File: src/rtl/sd_buf_pkg.sv
// sd_buf_pkg: shared sizes, word tag positions and writer FSM encoding for the SD block buffer.
package sd_buf_pkg;
    localparam int BLOCK_BYTES    = 512;
    localparam int NUM_SLOTS      = 4;
    localparam int WORDS_PER_SLOT = BLOCK_BYTES / 4;
    localparam int TAG_FIRST      = 32;
    localparam int TAG_LAST       = 33;
    localparam int TAG_SLOT_LO    = 34;
    localparam int TAG_SLOT_HI    = 35;
    typedef enum logic [1:0] {IDLE, FILL, WAIT_CRC} wr_state_e;
endpackage

File: src/rtl/sd_slot_flags.sv
// sd_slot_flags: per-slot full/CRC-error flags; a commit overrides a release of the same slot.
module sd_slot_flags #(
    parameter int N = 4
) (
    input  logic                 clk,
    input  logic                 reset,
    input  logic                 commit,
    input  logic [$clog2(N)-1:0] commit_slot,
    input  logic                 commit_err,
    input  logic [N-1:0]         rel,
    output logic [N-1:0]         full,
    output logic [N-1:0]         crc_err
);
    logic [N-1:0] full_q, full_d, err_q, err_d;

    always_comb begin
        full_d = full_q & ~rel;
        err_d  = err_q & ~rel;
        if (commit) begin
            full_d[commit_slot] = 1'b1;
            err_d[commit_slot]  = commit_err;
        end
    end

    always_ff @(posedge clk or posedge reset) begin
        if (reset) begin
            full_q <= '0;
            err_q  <= '0;
        end else begin
            full_q <= full_d;
            err_q  <= err_d;
        end
    end

    assign full    = full_q;
    assign crc_err = err_q;
endmodule

File: src/rtl/sd_rx_block_writer.sv
// sd_rx_block_writer: packs received SD bytes into tagged 36-bit words and writes one
// block per RAM slot, committing each slot on the block's CRC verdict.
module sd_rx_block_writer #(
    parameter int BLOCK_BYTES = sd_buf_pkg::BLOCK_BYTES,
    parameter int NUM_SLOTS   = sd_buf_pkg::NUM_SLOTS,
    parameter int ADDR_W      = 9
) (
    input  logic                 clk,
    input  logic                 reset,
    input  logic [7:0]           byte_in,
    input  logic                 byte_valid,
    output logic                 byte_ready,
    input  logic                 crc_ok,
    input  logic                 crc_err,
    input  logic                 blk_abort,
    input  logic                 err_clr,
    input  logic [NUM_SLOTS-1:0] slot_release,
    output logic [ADDR_W-1:0]    bram_addr,
    output logic [35:0]          bram_din,
    output logic                 bram_wr,
    output logic [NUM_SLOTS-1:0] slot_full,
    output logic [NUM_SLOTS-1:0] slot_crc_err,
    output logic [1:0]           wr_slot,
    output logic                 blk_done,
    output logic                 overflow_err
);
    import sd_buf_pkg::*;

    localparam int CW  = $clog2(BLOCK_BYTES);
    localparam int WPS = BLOCK_BYTES / 4;

    wr_state_e         state_q, state_d;
    logic [CW-1:0]     cnt_q, cnt_d;
    logic [1:0]        slot_q, slot_d;
    logic [23:0]       pack_q, pack_d;
    logic              wr_q, wr_d, done_q, done_d, ovf_q, ovf_d;
    logic [ADDR_W-1:0] addr_q, addr_d;
    logic [35:0]       din_q, din_d;
    logic              commit;
    logic [CW-3:0]     word_idx;

    assign word_idx = cnt_q[CW-1:2];

    always_comb begin
        state_d = state_q;
        cnt_d   = cnt_q;
        slot_d  = slot_q;
        pack_d  = pack_q;
        wr_d    = 1'b0;
        addr_d  = addr_q;
        din_d   = din_q;
        done_d  = 1'b0;
        commit  = 1'b0;
        ovf_d   = (state_q == WAIT_CRC && byte_valid) || (ovf_q && !err_clr);
        case (state_q)
            IDLE: state_d = slot_full[slot_q] ? IDLE : FILL;
            FILL: begin
                if (blk_abort) begin
                    state_d = IDLE;
                    cnt_d   = '0;
                end else if (byte_valid) begin
                    cnt_d = (cnt_q == CW'(BLOCK_BYTES - 1)) ? '0 : cnt_q + 1'b1;
                    state_d = (cnt_q == CW'(BLOCK_BYTES - 1)) ? WAIT_CRC : FILL;
                    if (cnt_q[1:0] == 2'd3) begin
                        wr_d                           = 1'b1;
                        addr_d                         = ADDR_W'(slot_q * WPS) + ADDR_W'(word_idx);
                        din_d[31:0]                    = {byte_in, pack_q};
                        din_d[TAG_FIRST]               = (word_idx == '0);
                        din_d[TAG_LAST]                = (word_idx == (CW-2)'(WPS - 1));
                        din_d[TAG_SLOT_HI:TAG_SLOT_LO] = slot_q;
                    end else begin
                        pack_d[8*cnt_q[1:0] +: 8] = byte_in;
                    end
                end
            end
            WAIT_CRC: begin
                // abort outranks a CRC verdict arriving in the same cycle
                if (blk_abort) begin
                    state_d = IDLE;
                    cnt_d   = '0;
                end else if (crc_ok || crc_err) begin
                    commit  = 1'b1;
                    done_d  = 1'b1;
                    slot_d  = 2'((32'(slot_q) + 1) % NUM_SLOTS);
                    state_d = IDLE;
                end
            end
            default: state_d = IDLE;
        endcase
    end

    always_ff @(posedge clk or posedge reset) begin
        if (reset) begin
            state_q <= IDLE;
            cnt_q   <= '0;
            slot_q  <= '0;
            pack_q  <= '0;
            wr_q    <= 1'b0;
            addr_q  <= '0;
            din_q   <= '0;
            done_q  <= 1'b0;
            ovf_q   <= 1'b0;
        end else begin
            state_q <= state_d;
            cnt_q   <= cnt_d;
            slot_q  <= slot_d;
            pack_q  <= pack_d;
            wr_q    <= wr_d;
            addr_q  <= addr_d;
            din_q   <= din_d;
            done_q  <= done_d;
            ovf_q   <= ovf_d;
        end
    end

    sd_slot_flags #(.N(NUM_SLOTS)) u_flags (
        .clk        (clk),
        .reset      (reset),
        .commit     (commit),
        .commit_slot(slot_q),
        .commit_err (crc_err),
        .rel        (slot_release),
        .full       (slot_full),
        .crc_err    (slot_crc_err)
    );

    assign byte_ready   = (state_q == FILL);
    assign bram_wr      = wr_q;
    assign bram_addr    = addr_q;
    assign bram_din     = din_q;
    assign blk_done     = done_q;
    assign overflow_err = ovf_q;
    assign wr_slot      = slot_q;
endmodule

File: config.mk
export PLATFORM = ihp-sg13g2
export DESIGN_NAME = sd_rx_block_writer
export DESIGN_NICKNAME = d
export VERILOG_FILES = /design/src/rtl/sd_buf_pkg.sv /design/src/rtl/sd_slot_flags.sv /design/src/rtl/sd_rx_block_writer.sv
export SDC_FILE = /design/constraint.sdc
export NUM_CORES = 1
export LEC_CHECK = 0
export BUFFER_PORTS_ARGS = -buffer_cell sg13g2_buf_2
export CORE_ASPECT_RATIO = 1.5
export CORE_MARGIN = 22
export CORE_UTILIZATION = 40
export CTS_BUF_LIST = sg13g2_buf_4 sg13g2_buf_8
export DETAILED_ROUTE_END_ITERATION = 16
export PLACE_DENSITY = 0.58
export SLEW_MARGIN = 40
export SYNTH_ARGS = -nofsm -noshare
export SYNTH_HDL_FRONTEND = slang
export SYNTH_SLANG_ARGS = --single-unit
File: constraint.sdc
create_clock -name clk -period 3.1 [get_ports clk]
set_input_delay 0.775 -clock clk [delete_from_list [all_inputs] [get_ports clk]]
set_output_delay 0.775 -clock clk [all_outputs]
set_load 0.005 [all_outputs]
### Word level (Yosys, flattened, before mapping)

Cells that the tools add are included.

* magnitude comparators: 2
* mux-type cells: 27
* add/subtract/negate cells: 4
* equal/unequal tests: 8
* reductions and logical operators: 14
* bitwise gates (word level): 6
* shifts and indexed selects: 2

Operator list (number)
* $mux W9: 4
* $neg A5 Y34: 1
* $shift A8 B34 Y24 const A: 1
* $shiftx A8 B34 Y24: 1
* $bwmux W24: 1
* $pmux W9 S2: 1
* $mux W1: 10
* $mux W2: 5
* $add A9 B1 Y9 const B: 1
* $add A9 B7 Y9: 1
* $eq A9 B9 Y1 const B: 1
* $and A4 B4 Y4: 2
* $mux W4: 2
* $reduce_and A4 Y1: 2
* $eq A7 B7 Y1 const B: 1
* $logic_not A7 Y1: 1
* $ne A3 B2 Y1 const B: 2
* $pmux W2 S3: 1
* $reduce_and A3 Y1: 2
* $bwmux W4: 1
* $eq A2 B2 Y1 const B: 2
* $not A4 Y4: 1
* $or A4 B4 Y4: 1
* $logic_and A1 B1 Y1: 3
* 13 further kinds: 15

* flip-flop bits (word level): 93
* logic and storage cells: 74
* output and inout port bits: 59
* input port bits: 19

### Longest topological paths before layout

Gate-level depths: netlist of run 1.

* word-level depth: 6
* gate-level depth with buffers: 7
* mapped depth without buffers: 5

### By module

Synthesis of run 1 repeated with hierarchy kept, for this count alone.

* cells, all modules: 270
* area total of the unflattened synthesis: 6998.1 µm²

By module, submodules not included
* sd_rx_block_writer: instances 1, seq. area each 4066.1 µm², cells each 239, area an instance 6370.3 µm²
* sd_slot_flags: instances 1, seq. area each 391.9 µm², cells each 31, area an instance 627.8 µm²

### Worst setup path after synthesis of run 1

Ideal clock, no wire load.

* kind: input to register
* start point: input blk_abort
* end point: register pack_q[10]
* stages: 5
* data arrival time: 1511 ps
* library setup time: 122 ps
* path slack: 1467 ps
* path buffers: 1
* required time: 2978 ps
* cells stage by stage: nand2b_1 -> or2_1 -> buf_4 -> nor3_2 -> mux2_1

* cells in the longest elaborated chain, start to end: 2

Ends and longest elaborated chain
* start, declared: RTL line sd_rx_block_writer.sv:15 `input logic blk_abort,`
* $not A1 Y1 (no line)
* $reduce_and A4 Y1 (no line)
* end signal, assigned: RTL line sd_rx_block_writer.sv:107 `pack_q <= pack_d;`
* end, declared: RTL line sd_rx_block_writer.sv:35 `logic [23:0] pack_q, pack_d;`

No other way between the ends.
A chain may end at the register's enable or synchronous reset.

### Worst setup path after layout of run 1

* start point: input blk_abort
* end point: register addr_q[3] (netlist: bram_addr[3])

* cells in the longest elaborated chain, start to end: 2

Ends and longest elaborated chain
* $not A1 Y1 (no line)
* $reduce_and A4 Y1 (no line)
* end signal, assigned: RTL line sd_rx_block_writer.sv:109 `addr_q <= addr_d;`
* end, declared: RTL line sd_rx_block_writer.sv:37 `logic [ADDR_W-1:0] addr_q, addr_d;`

No other way between the ends.

==> reports/qor.yml, run 1 <==
run_status:
  status: "complete, but fails checks"
  violations: "fanout limit"
critical_path:
  cp.arrival_ns: 2.04
  slowest_delay_ns: 0.25
  timing.critical_path.buf_inv: 3
  critPathTopFamily: "simple AND/OR/NAND/NOR gates"
  crit_top_cell: "buf_2"
  r2r-end: "bram_addr[3]"
  timing.rr.start: "state_q[1]"
  rr_worst_depth: 6
  end_kind: "register"
  worstSetupPathType: "input port to register"
  cp_data_required_time_ns: 3.22
  start_kind: "input port"
  rrSetupSlack_ns: 1.59
  path_cells: "buf_2 > nand2b_1 > or2_1 > nor2_1 > buf_2 > buf_1 > mux2_1"
  crit_fanout: 8
  cp_slowest_cell: "nor2_1"
layout:
  fin_util_pct: 47.08
  final_area_mm2: 0.007965
  layout_common_cells: "91 x dfrbpq_1, 78 x buf_2, 71 x mux2_1"
  fin_nets: 396
  syn2layout_area_growth_pct: 16.32
  final_layout_size_suffix_gt1_share_pct: 26.05
  n_antenna_cell: 0
  fin_cells: 380
  fillCellCount: 960
  final_common_cell: "dfrbpq_1"
clock_tree:
  post-cts-setup-buffer-count: 0
  cts_root_buffer: "buf_8"
  numCtsBuffers: 17
  cts_tree: "built"
  clock_path_buffers: 2
  cts_resized: 0
  clock_latency_ns: 0.23
  cts.htree.levels: 4
  clock-sinks: 91
  path_clk_slew_ns: 0.03
  hold_buffers: 0
timing:
  whs_ns: 0.3023
  fin_worst_skew_ns: 0.006884
  rsz0062_at_grt: "no"
  setup_viol: 0
  slew_headroom_pct: 83.41
  drv_fanout: 1
  worst_slew_pin_slew_ns: 0.4160
  fin_crit_ns: 1.929
  slew_violations: 0
  finalSetupTns_ns: 0
  worst_slack_ns: 1.171
  max_freq_ghz: 0.5185
  fin_crit_sh_pct: 62.21
  hold_viol_final: 0
grt:
  grt_pass1_wl_um: 18110
  grt_overflow_total: 0
  grt_pass1_vias: 2523
  antenna_found_initial: 0
  grt_use_total_pct: 5.485
  grt_max_degree: 17
worst_hold_path:
  worstHoldPathCells: 2
  whs_endpoint: "u_flags.full[2]"
  hold_class: "register to register"
  min_from: "u_flags.full[2]"
place:
  hpwlAfterDp_um: 9121
  dpl_worst_slack_ns: 0.9158
  io_buffers: 77
  post_dp_cell_area_mm2: 0.007537
  globalplace.congestion: 0.5231
  dp_cells: 358
detailed_routing:
  metal2Wirelength_um: 6465
  wl_metal3_um: 5347
  vias: 2288
  ant_nets: 0
  wirelength_um: 11860
  drcViolationCount: 0
  wl_per_cell_um: 31.22
  first_iter_violations: 109
  routed_via_density: 6.021
  metal4_length_um: 48
  dr.pass1.iters: 4
yosys:
  seq_area_frac_synth_pct: 65.10
  syn-instance-count: 271
  synth_top_area_share_pct: 65.10
  syn_nets: 290
  ys_warn_count: 1
  syn_area_mm2: 0.006848
  synth.area.top_cells: "dfrbpq_1 65%, mux2_1 19%, buf_8 1.4%"
  ys_seq_elements: 91
  yosysTopAreaCell: "dfrbpq_1"
  ys_types: 30
  synth.avg_cell_area_um2: 25.27
  synthFlopType: "dfrbpq_1"
floorplan:
  n_tap_cell: 0
  initial_core_util_pct: 40.48
  die_h_um: 204.2
  rows: 42
  core_region_area_mm2: 0.01692
  io_pins: 78
  fp.dieW_um: 150.8
  die-area_mm2: 0.03081
power_and_ir_drop:
  pwr_density_cell_mw_per_mm2: 396.8
  peakVddDrop_v: 0.003916
  p_int_mw: 2.632
  seqPwrFrac_pct: 66.4
  clkPwrFrac_pct: 21.7
  pwr-share-comb_pct: 12.0
  p_leak_nw: 605.6
  p_sw_mw: 0.5280
  power_mw: 3.161
  swShare_pct: 16.70
job:
  max-cap-violations: 0
-- final cells by class --
| type | instances | area, um^2 | area share (%) |
|---|---|---|---|
| Clock buffer | 17 | 401.0 | 5.034 |
| Clock inverter | 5 | 27.22 | 0.3417 |
| Inverter | 13 | 70.76 | 0.8884 |
| Multi-Input combinational cell | 153 | 2134 | 26.79 |
| Sequential cell | 91 | 4458 | 55.97 |
| Timing Repair Buffer | 101 | 874.5 | 10.98 |
-- per-layer routing --
layer,global-route usage [%],vias to the layer above,share of wire (%)
Metal1,-,1239,-
Metal2,13.60,1038,55
Metal4,0,0,0.40
Metal5,0,-,0
Metal3,8.808,11,45
-- cell usage after synthesis, types with 2 or more instances --
master	n
dfrbpq_1	91
mux2_1	71
inv_1	13
nand2_1	11
o21ai_1	10
nor3_1	8
buf_1	6
nand3_1	6
nor2_1	6
nor2b_1	5
a21o_1	4
buf_8	4
nand2b_1	4
nand3b_1	4
nand4_1	4
a22oi_1	3
nor3_2	3
buf_2	2
buf_4	2
nor4_1	2
or2_1	2
xor2_1	2
-- how the worst max path moves through the flow --
stage | from | end | slack (ns) | cells past startpoint
after floorplan | reset | blk_done | 0.55 | 1
after detailed placement | blk_abort | bram_addr[3] | 0.92 | 7
after global placement | blk_abort | bram_addr[2] | 1.01 | 7
after global routing | blk_abort | bram_addr[0] | 1.06 | 7
final | blk_abort | bram_addr[3] | 1.17 | 7
after CTS | blk_abort | bram_addr[3] | 1.16 | 7
-- registers in the layout, summed over array words and instances (netlist names) --
signal           cells
cnt_q                9
overflow_err         1
bram_addr            9
blk_done             1
pack_q              24
wr_slot              2
bram_wr              1
state_q              2
u_flags.full         4
u_flags.crc_err      4
bram_din            34
-- logic make-up (layout without fill, tap and decap cells) --
| group | Yosys count | after routing | synth area share [%] |
|---|---|---|---|
| compound gates | 18 | 18 | 2.675 |
| xor+xnor | 3 | 3 | 0.6359 |
| buf+inv | 27 | 136 | 3.736 |
| flops | 91 | 91 | 65.10 |
| mux | 72 | 72 | 19.37 |
| simple gates | 60 | 60 | 8.479 |
-- worst register-to-register path, stage delays in order (launching register included) --
cell and delay [ns]:
dfrbpq_1 0.19, nand2b_2 0.15, or2_1 0.20, nor2_1 0.25
buf_2 0.18, buf_1 0.22, mux2_1 0.21
-- power groups by stage --
stage	clock network (mW)	logic [mW]	registers (mW)
6_report	0.686	0.378	2.10
3_5_place_dp	0	0.388	2.12
4_1_cts	0.703	0.390	2.10
3_3_place_gp	0	0.383	2.11
2_1_floorplan	0	0.230	2.09
5_1_grt	0.743	0.422	2.12
(Power assumes the default switching activity.)
==> run 2, diff against run 1 <==
- clock period: 3.1 -> 1.92 ns (I/O delays scaled with it)
==> reports/qor.yml, run 2 (same netlist as run 1, synthesis figures left out) <==
run_status:
  status: "complete, but fails checks"
  violations: "fanout limit"
layout:
  final_common_cell: "dfrbpq_1"
  syn2layout_area_growth_pct: 16.98
  largest_reg_flops: 34  # unchanged
  final_layout_size_suffix_gt1_share_pct: 28.13  # +2.1 points
  fillCellCount: 950  # -1.0%
  fin_nets: 400  # +1.0%
  n_antenna_cell: 0  # unchanged
  multi_input_area_mm2: 0.002134  # unchanged
  layout_common_cells: "91 x dfrbpq_1, 86 x buf_2, 71 x mux2_1"
  ff_latch_area_mm2: 0.004458  # unchanged
clock_tree:
  cts.htree.levels: 4  # unchanged
  post-cts-setup-buffer-count: 0  # unchanged
  clock_path_buffers: 2  # unchanged
  cts_resized: 0  # unchanged
  numCtsBuffers: 17  # unchanged
  cts_tree: "built"
  cts_root_buffer: "buf_8"
  path_clk_slew_ns: 0.03  # about the same
  hold_buffers: 0  # unchanged
  clock_latency_ns: 0.23  # about the same
  clock-sinks: 91  # unchanged
worst_hold_path:
  whs_endpoint: "u_flags.full[2]"
  min_from: "u_flags.full[2]"
  worstHoldPathCells: 2  # unchanged
  hold_class: "register to register"
place:
  hpwlAfterDp_um: 9218  # +1.1%
  dpl_worst_slack_ns: 0.2476  # -0.6683 ns
  io_buffers: 77  # unchanged
  globalplace.congestion: 0.5340  # +2.1%
critical_path:
  worstSetupPathType: "input port to register"
  cp_slowest_cell: "or2_1"
  slowest_delay_ns: 0.18  # -0.07 ns
  rrSetupSlack_ns: 0.62  # -0.97 ns
  rr_worst_depth: 6  # unchanged
  cp.arrival_ns: 1.53  # -0.51 ns
  path_cells: "buf_2 > nand2b_1 > or2_1 > nor2_1 > buf_2 > buf_2 > mux2_1"
  r2r-end: "bram_din[13]"
  cp_data_required_time_ns: 2.03  # -1.19 ns
  crit_fanout: 8  # unchanged
  crit_top_cell: "buf_2"
  end_kind: "register"
  start_kind: "input port"
  timing.critical_path.buf_inv: 3  # unchanged
  critPathTopFamily: "buffers and inverters"
  timing.rr.start: "state_q[1]"
detailed_routing:
  vias: 2290  # +0.087%
  metal4_length_um: 221  # +360%
  dr.pass1.iters: 4  # unchanged
  wl_metal3_um: 5257  # -1.7%
  metal2Wirelength_um: 6392  # -1.1%
  first_iter_violations: 128  # +17%
  ant_nets: 0  # unchanged
  wl_per_cell_um: 30.91  # -0.97%
  drcViolationCount: 0  # unchanged
  wirelength_um: 11870  # about the same
  routed_via_density: 5.964  # -0.96%
floorplan:
  n_tap_cell: 0  # unchanged
  fp.dieW_um: 150.8  # unchanged
  core_region_area_mm2: 0.01692  # unchanged
  io_pins: 78  # unchanged
  rows: 42  # unchanged
  die-area_mm2: 0.03081  # unchanged
  die_h_um: 204.2  # unchanged
  initial_core_util_pct: 40.48  # unchanged
power_and_ir_drop:
  peakVddDrop_v: 0.003348  # -15%
  pwr_density_cell_mw_per_mm2: 637.9  # +61%
  p_leak_nw: 607.2  # +0.26%
grt:
  grt_max_degree: 17  # unchanged
  grt_use_total_pct: 5.475  # -0.0098 points
  grt_overflow_total: 0  # unchanged
  grt_pass1_wl_um: 17930  # -0.99%
  grt_pass1_vias: 2540  # +0.67%
  antenna_found_initial: 0  # unchanged
timing:
  fin_worst_skew_ns: 0.005743  # -0.001141 ns
  drv_fanout: 1  # unchanged
  setup_viol: 0  # unchanged
  max_freq_ghz: 0.7040
  fin_crit_sh_pct: 73.98
  finalSetupTns_ns: 0  # unchanged
  rsz0062_at_grt: "no"
  worst_slack_ns: 0.4995  # -0.6720 ns
  hold_viol_final: 0  # unchanged
  slew_headroom_pct: 87.66  # +4.2 points
  fin_crit_ns: 1.421
  slew_violations: 0  # unchanged
  worst_slew_pin_slew_ns: 0.3095  # -0.1065 ns
job:
  max-cap-violations: 0  # unchanged
## run 2: routing by layer
metal,vias to the layer above,track usage (%),part of all wire [%]
Metal1,1247,-,-
Metal2,1018,13.51,54
Metal3,25,8.738,44
Metal4,0,0.1330,1.9
Metal5,-,0,0
## run 2: worst max path at each step
stage / from / slack (ns) / cells past startpoint / endpoint
CTS: blk_abort / 0.50 / 7 / bram_din[5]
finish: blk_abort / 0.50 / 7 / bram_din[13]
global placement: blk_abort / 0.28 / 7 / bram_addr[7]
detailed placement: blk_abort / 0.25 / 7 / bram_din[5]
floorplan: reset / 0.44 / 1 / blk_done
global route: blk_abort / 0.41 / 7 / bram_din[27]
## run 2: where the power goes
part	switching [mW]	internal [mW]	total, mW
combinational	0.229	0.387	0.615
sequential	0.175	3.21	3.39
clock	0.452	0.652	1.10
total	0.856	4.25	5.11
## run 2: area by class of cell
| type | instances | area share [%] |
|---|---|---|
| inverters | 13 | 0.9060 |
| clock inverters | 5 | 0.3398 |
| repair buffers | 105 | 11.46 |
| flip-flops and latches | 91 | 55.65 |
| clock buffers | 17 | 5.006 |
| multi-input cells | 153 | 26.64 |
## run 2: worst reg2reg max path, stage delays in order, from the launching register on
cell      delay [ns]
dfrbpq_1        0.20
nand2b_2        0.15
or2_1           0.19
nor2_1          0.12
buf_2           0.17
buf_2           0.18
mux2_1          0.18
## run 2: per-stage QoR
step | util, % | power [mW] | cell area (um^2) | hold slack (ns) | std cells
6_report | 47.35 | 5.110 | 8011 | 0.3067 | 384
5_1_grt | 47.35 | 5.329 | 8011 | 0.3260 | 384
4_1_cts | 47.35 | 5.178 | 8011 | 0.3119 | 384
3_5_place_dp | 44.82 | 4.056 | 7582 | 0.3033 | 362
3_3_place_gp | 44.82 | 4.038 | 7582 | 0.2941 | 362
2_1_floorplan | - | 3.740 | 6849 | 0.2860 | 271
==> run 3, diff against run 2 <==
- PLACE_DENSITY: 0.58 -> 0.61
- clock period: 1.92 -> 1.3 ns (I/O delays scaled with it)
==> reports/qor.yml, run 3 (same netlist as run 1, synthesis figures left out) <==
run_status:
  status: "complete, but fails checks"
  violations: "fanout limit"
floorplan:
  core_region_area_mm2: 0.01692  # unchanged
  die_h_um: 204.2  # unchanged
  io_pins: 78  # unchanged
  die-area_mm2: 0.03081  # unchanged
  n_tap_cell: 0  # unchanged
  fp.dieW_um: 150.8  # unchanged
  initial_core_util_pct: 40.48  # unchanged
  rows: 42  # unchanged
worst_hold_path:
  hold_class: "input port to register"
  whs_endpoint: "u_flags.full[3]"
  min_from: "slot_release[3]"
  worstHoldPathCells: 2  # unchanged
timing:
  max_freq_ghz: 0.8522
  fin_worst_skew_ns: 0.006503  # +0.0007591 ns
  drv_fanout: 1  # unchanged
  fin_crit_ns: 1.173
  worst_slew_pin_slew_ns: 0.2792  # -0.03031 ns
  fin_crit_sh_pct: 90.26
  rsz0062_at_grt: "no"
  slew_headroom_pct: 88.86  # +1.2 points
  slew_violations: 0  # unchanged
  worst_slack_ns: 0.1266  # -0.3729 ns
  setup_viol: 0  # unchanged
  hold_viol_final: 0  # unchanged
clock_tree:
  cts_tree: "built"
  hold_buffers: 0  # unchanged
  path_clk_slew_ns: 0.03  # about the same
  clock_path_buffers: 2  # unchanged
  clock_latency_ns: 0.23  # about the same
  numCtsBuffers: 17  # unchanged
  clock-sinks: 91  # unchanged
  cts_root_buffer: "buf_8"
  cts_resized: 0  # unchanged
  post-cts-setup-buffer-count: 0  # unchanged
  cts.htree.levels: 4  # unchanged
critical_path:
  end_kind: "register"
  crit_fanout: 8  # unchanged
  start_kind: "register"
  r2r-end: "bram_din[26]"
  worstSetupPathType: "register to register"
  cp.arrival_ns: 1.28  # -0.25 ns
  rr_worst_depth: 6  # unchanged
  timing.rr.start: "state_q[1]"
  cp_data_required_time_ns: 1.41  # -0.62 ns
  rrSetupSlack_ns: 0.13  # -0.49 ns
place:
  hpwlAfterDp_um: 9371  # +1.7%
  globalplace.congestion: 0.5183  # -2.9%
  dp_cells: 373  # +3.0%
  dpl_worst_slack_ns: -0.06297  # -0.3106 ns
  io_buffers: 77  # unchanged
grt:
  grt_use_total_pct: 5.550  # +0.075 points
  grt_pass1_wl_um: 18250  # +1.8%
  grt_overflow_total: 0  # unchanged
  grt_max_degree: 17  # unchanged
  antenna_found_initial: 0  # unchanged
  grt_pass1_vias: 2630  # +3.5%
layout:
  n_antenna_cell: 0  # unchanged
  fin_cells: 395  # +2.9%
  fillCellCount: 932  # -1.9%
  fin_util_pct: 48.56  # +1.2 points
  final_layout_size_suffix_gt1_share_pct: 29.37  # +1.2 points
  fin_nets: 411  # +2.8%
  final_common_cell: "dfrbpq_1"
  syn2layout_area_growth_pct: 19.98
  largest_reg_flops: 34  # unchanged
  layout_common_cells: "91 x dfrbpq_1, 86 x buf_2, 71 x mux2_1"
power_and_ir_drop:
  power_mw: 7.603  # +49%
  p_leak_nw: 600.7  # -1.1%
  peakVddDrop_v: 0.009958  # +200%
  pwr_density_cell_mw_per_mm2: 925.5  # +45%
detailed_routing:
  wirelength_um: 12040  # +1.4%
  dr.pass1.iters: 4  # unchanged
  ant_nets: 0  # unchanged
  vias: 2320  # +1.3%
  routed_via_density: 5.873  # -1.5%
  wl_per_cell_um: 30.48  # -1.4%
  drcViolationCount: 0  # unchanged
  first_iter_violations: 86  # -33%
job:
  max-cap-violations: 0  # unchanged
run 3: cell types whose count changed in the layout (fill, tap and decap cells not counted), sizes merged:
cell,delta
buf,+11
run 3: final cells by class:
class                   count  area [um^2]  area share, %
flip-flops and latches     91         4458          54.26
multi-input cells         153         2134          25.97
repair buffers            116         1119          13.63
clock buffers              17        401.0          4.881
inverters                  13        76.20         0.9276
clock inverters             5        27.22         0.3313
run 3: layer usage:
| metal | GRT usage, % | vias up | routed length, um |
|---|---|---|---|
| Metal5 | 0 | - | 0 |
| Metal3 | 8.586 | 12 | 5117 |
| Metal2 | 14.17 | 1040 | 6893 |
| Metal1 | - | 1268 | - |
| Metal4 | 0 | 0 | 28 |
run 3: through the flow:
| step | cell area [um^2] | setup TNS, ns | hold WS [ns] |
|---|---|---|---|
| final | 8216 | 0 | 0.2362 |
| after global routing | 8216 | 0 | 0.2247 |
| after CTS | 8216 | 0 | 0.2230 |
| after detailed placement | 7787 | -1.398 | 0.3000 |
| after global placement | 7787 | -0.9879 | 0.2929 |
| after floorplan | 6853 | 0 | 0.2860 |
run 3: how the worst max path moves through the flow:
stage          startpoint            to  slack (ns)  cells past startpoint
3_3_place_gp    blk_abort  bram_din[29]       -0.05                      7
4_1_cts        state_q[1]  bram_din[26]        0.11                      6
3_5_place_dp    blk_abort  bram_din[26]       -0.06                      7
5_1_grt        state_q[1]  bram_addr[7]        0.04                      6
2_1_floorplan   blk_abort    pack_q[10]        0.12                      5
6_report       state_q[1]  bram_din[26]        0.13                      6
run 3: critical path: stages, from the launching register on:
cell,delay (ns)
dfrbpq_1,0.19
nand2b_2,0.14
or2_1,0.13
nor2_1,0.13
buf_4,0.19
buf_8,0.11
mux2_1,0.16
run 3: where the power goes:
group	switching [mW]	internal (mW)	total (mW)
Clock	0.682	0.963	1.65
Sequential	0.258	4.75	5.01
Combinational	0.347	0.605	0.952
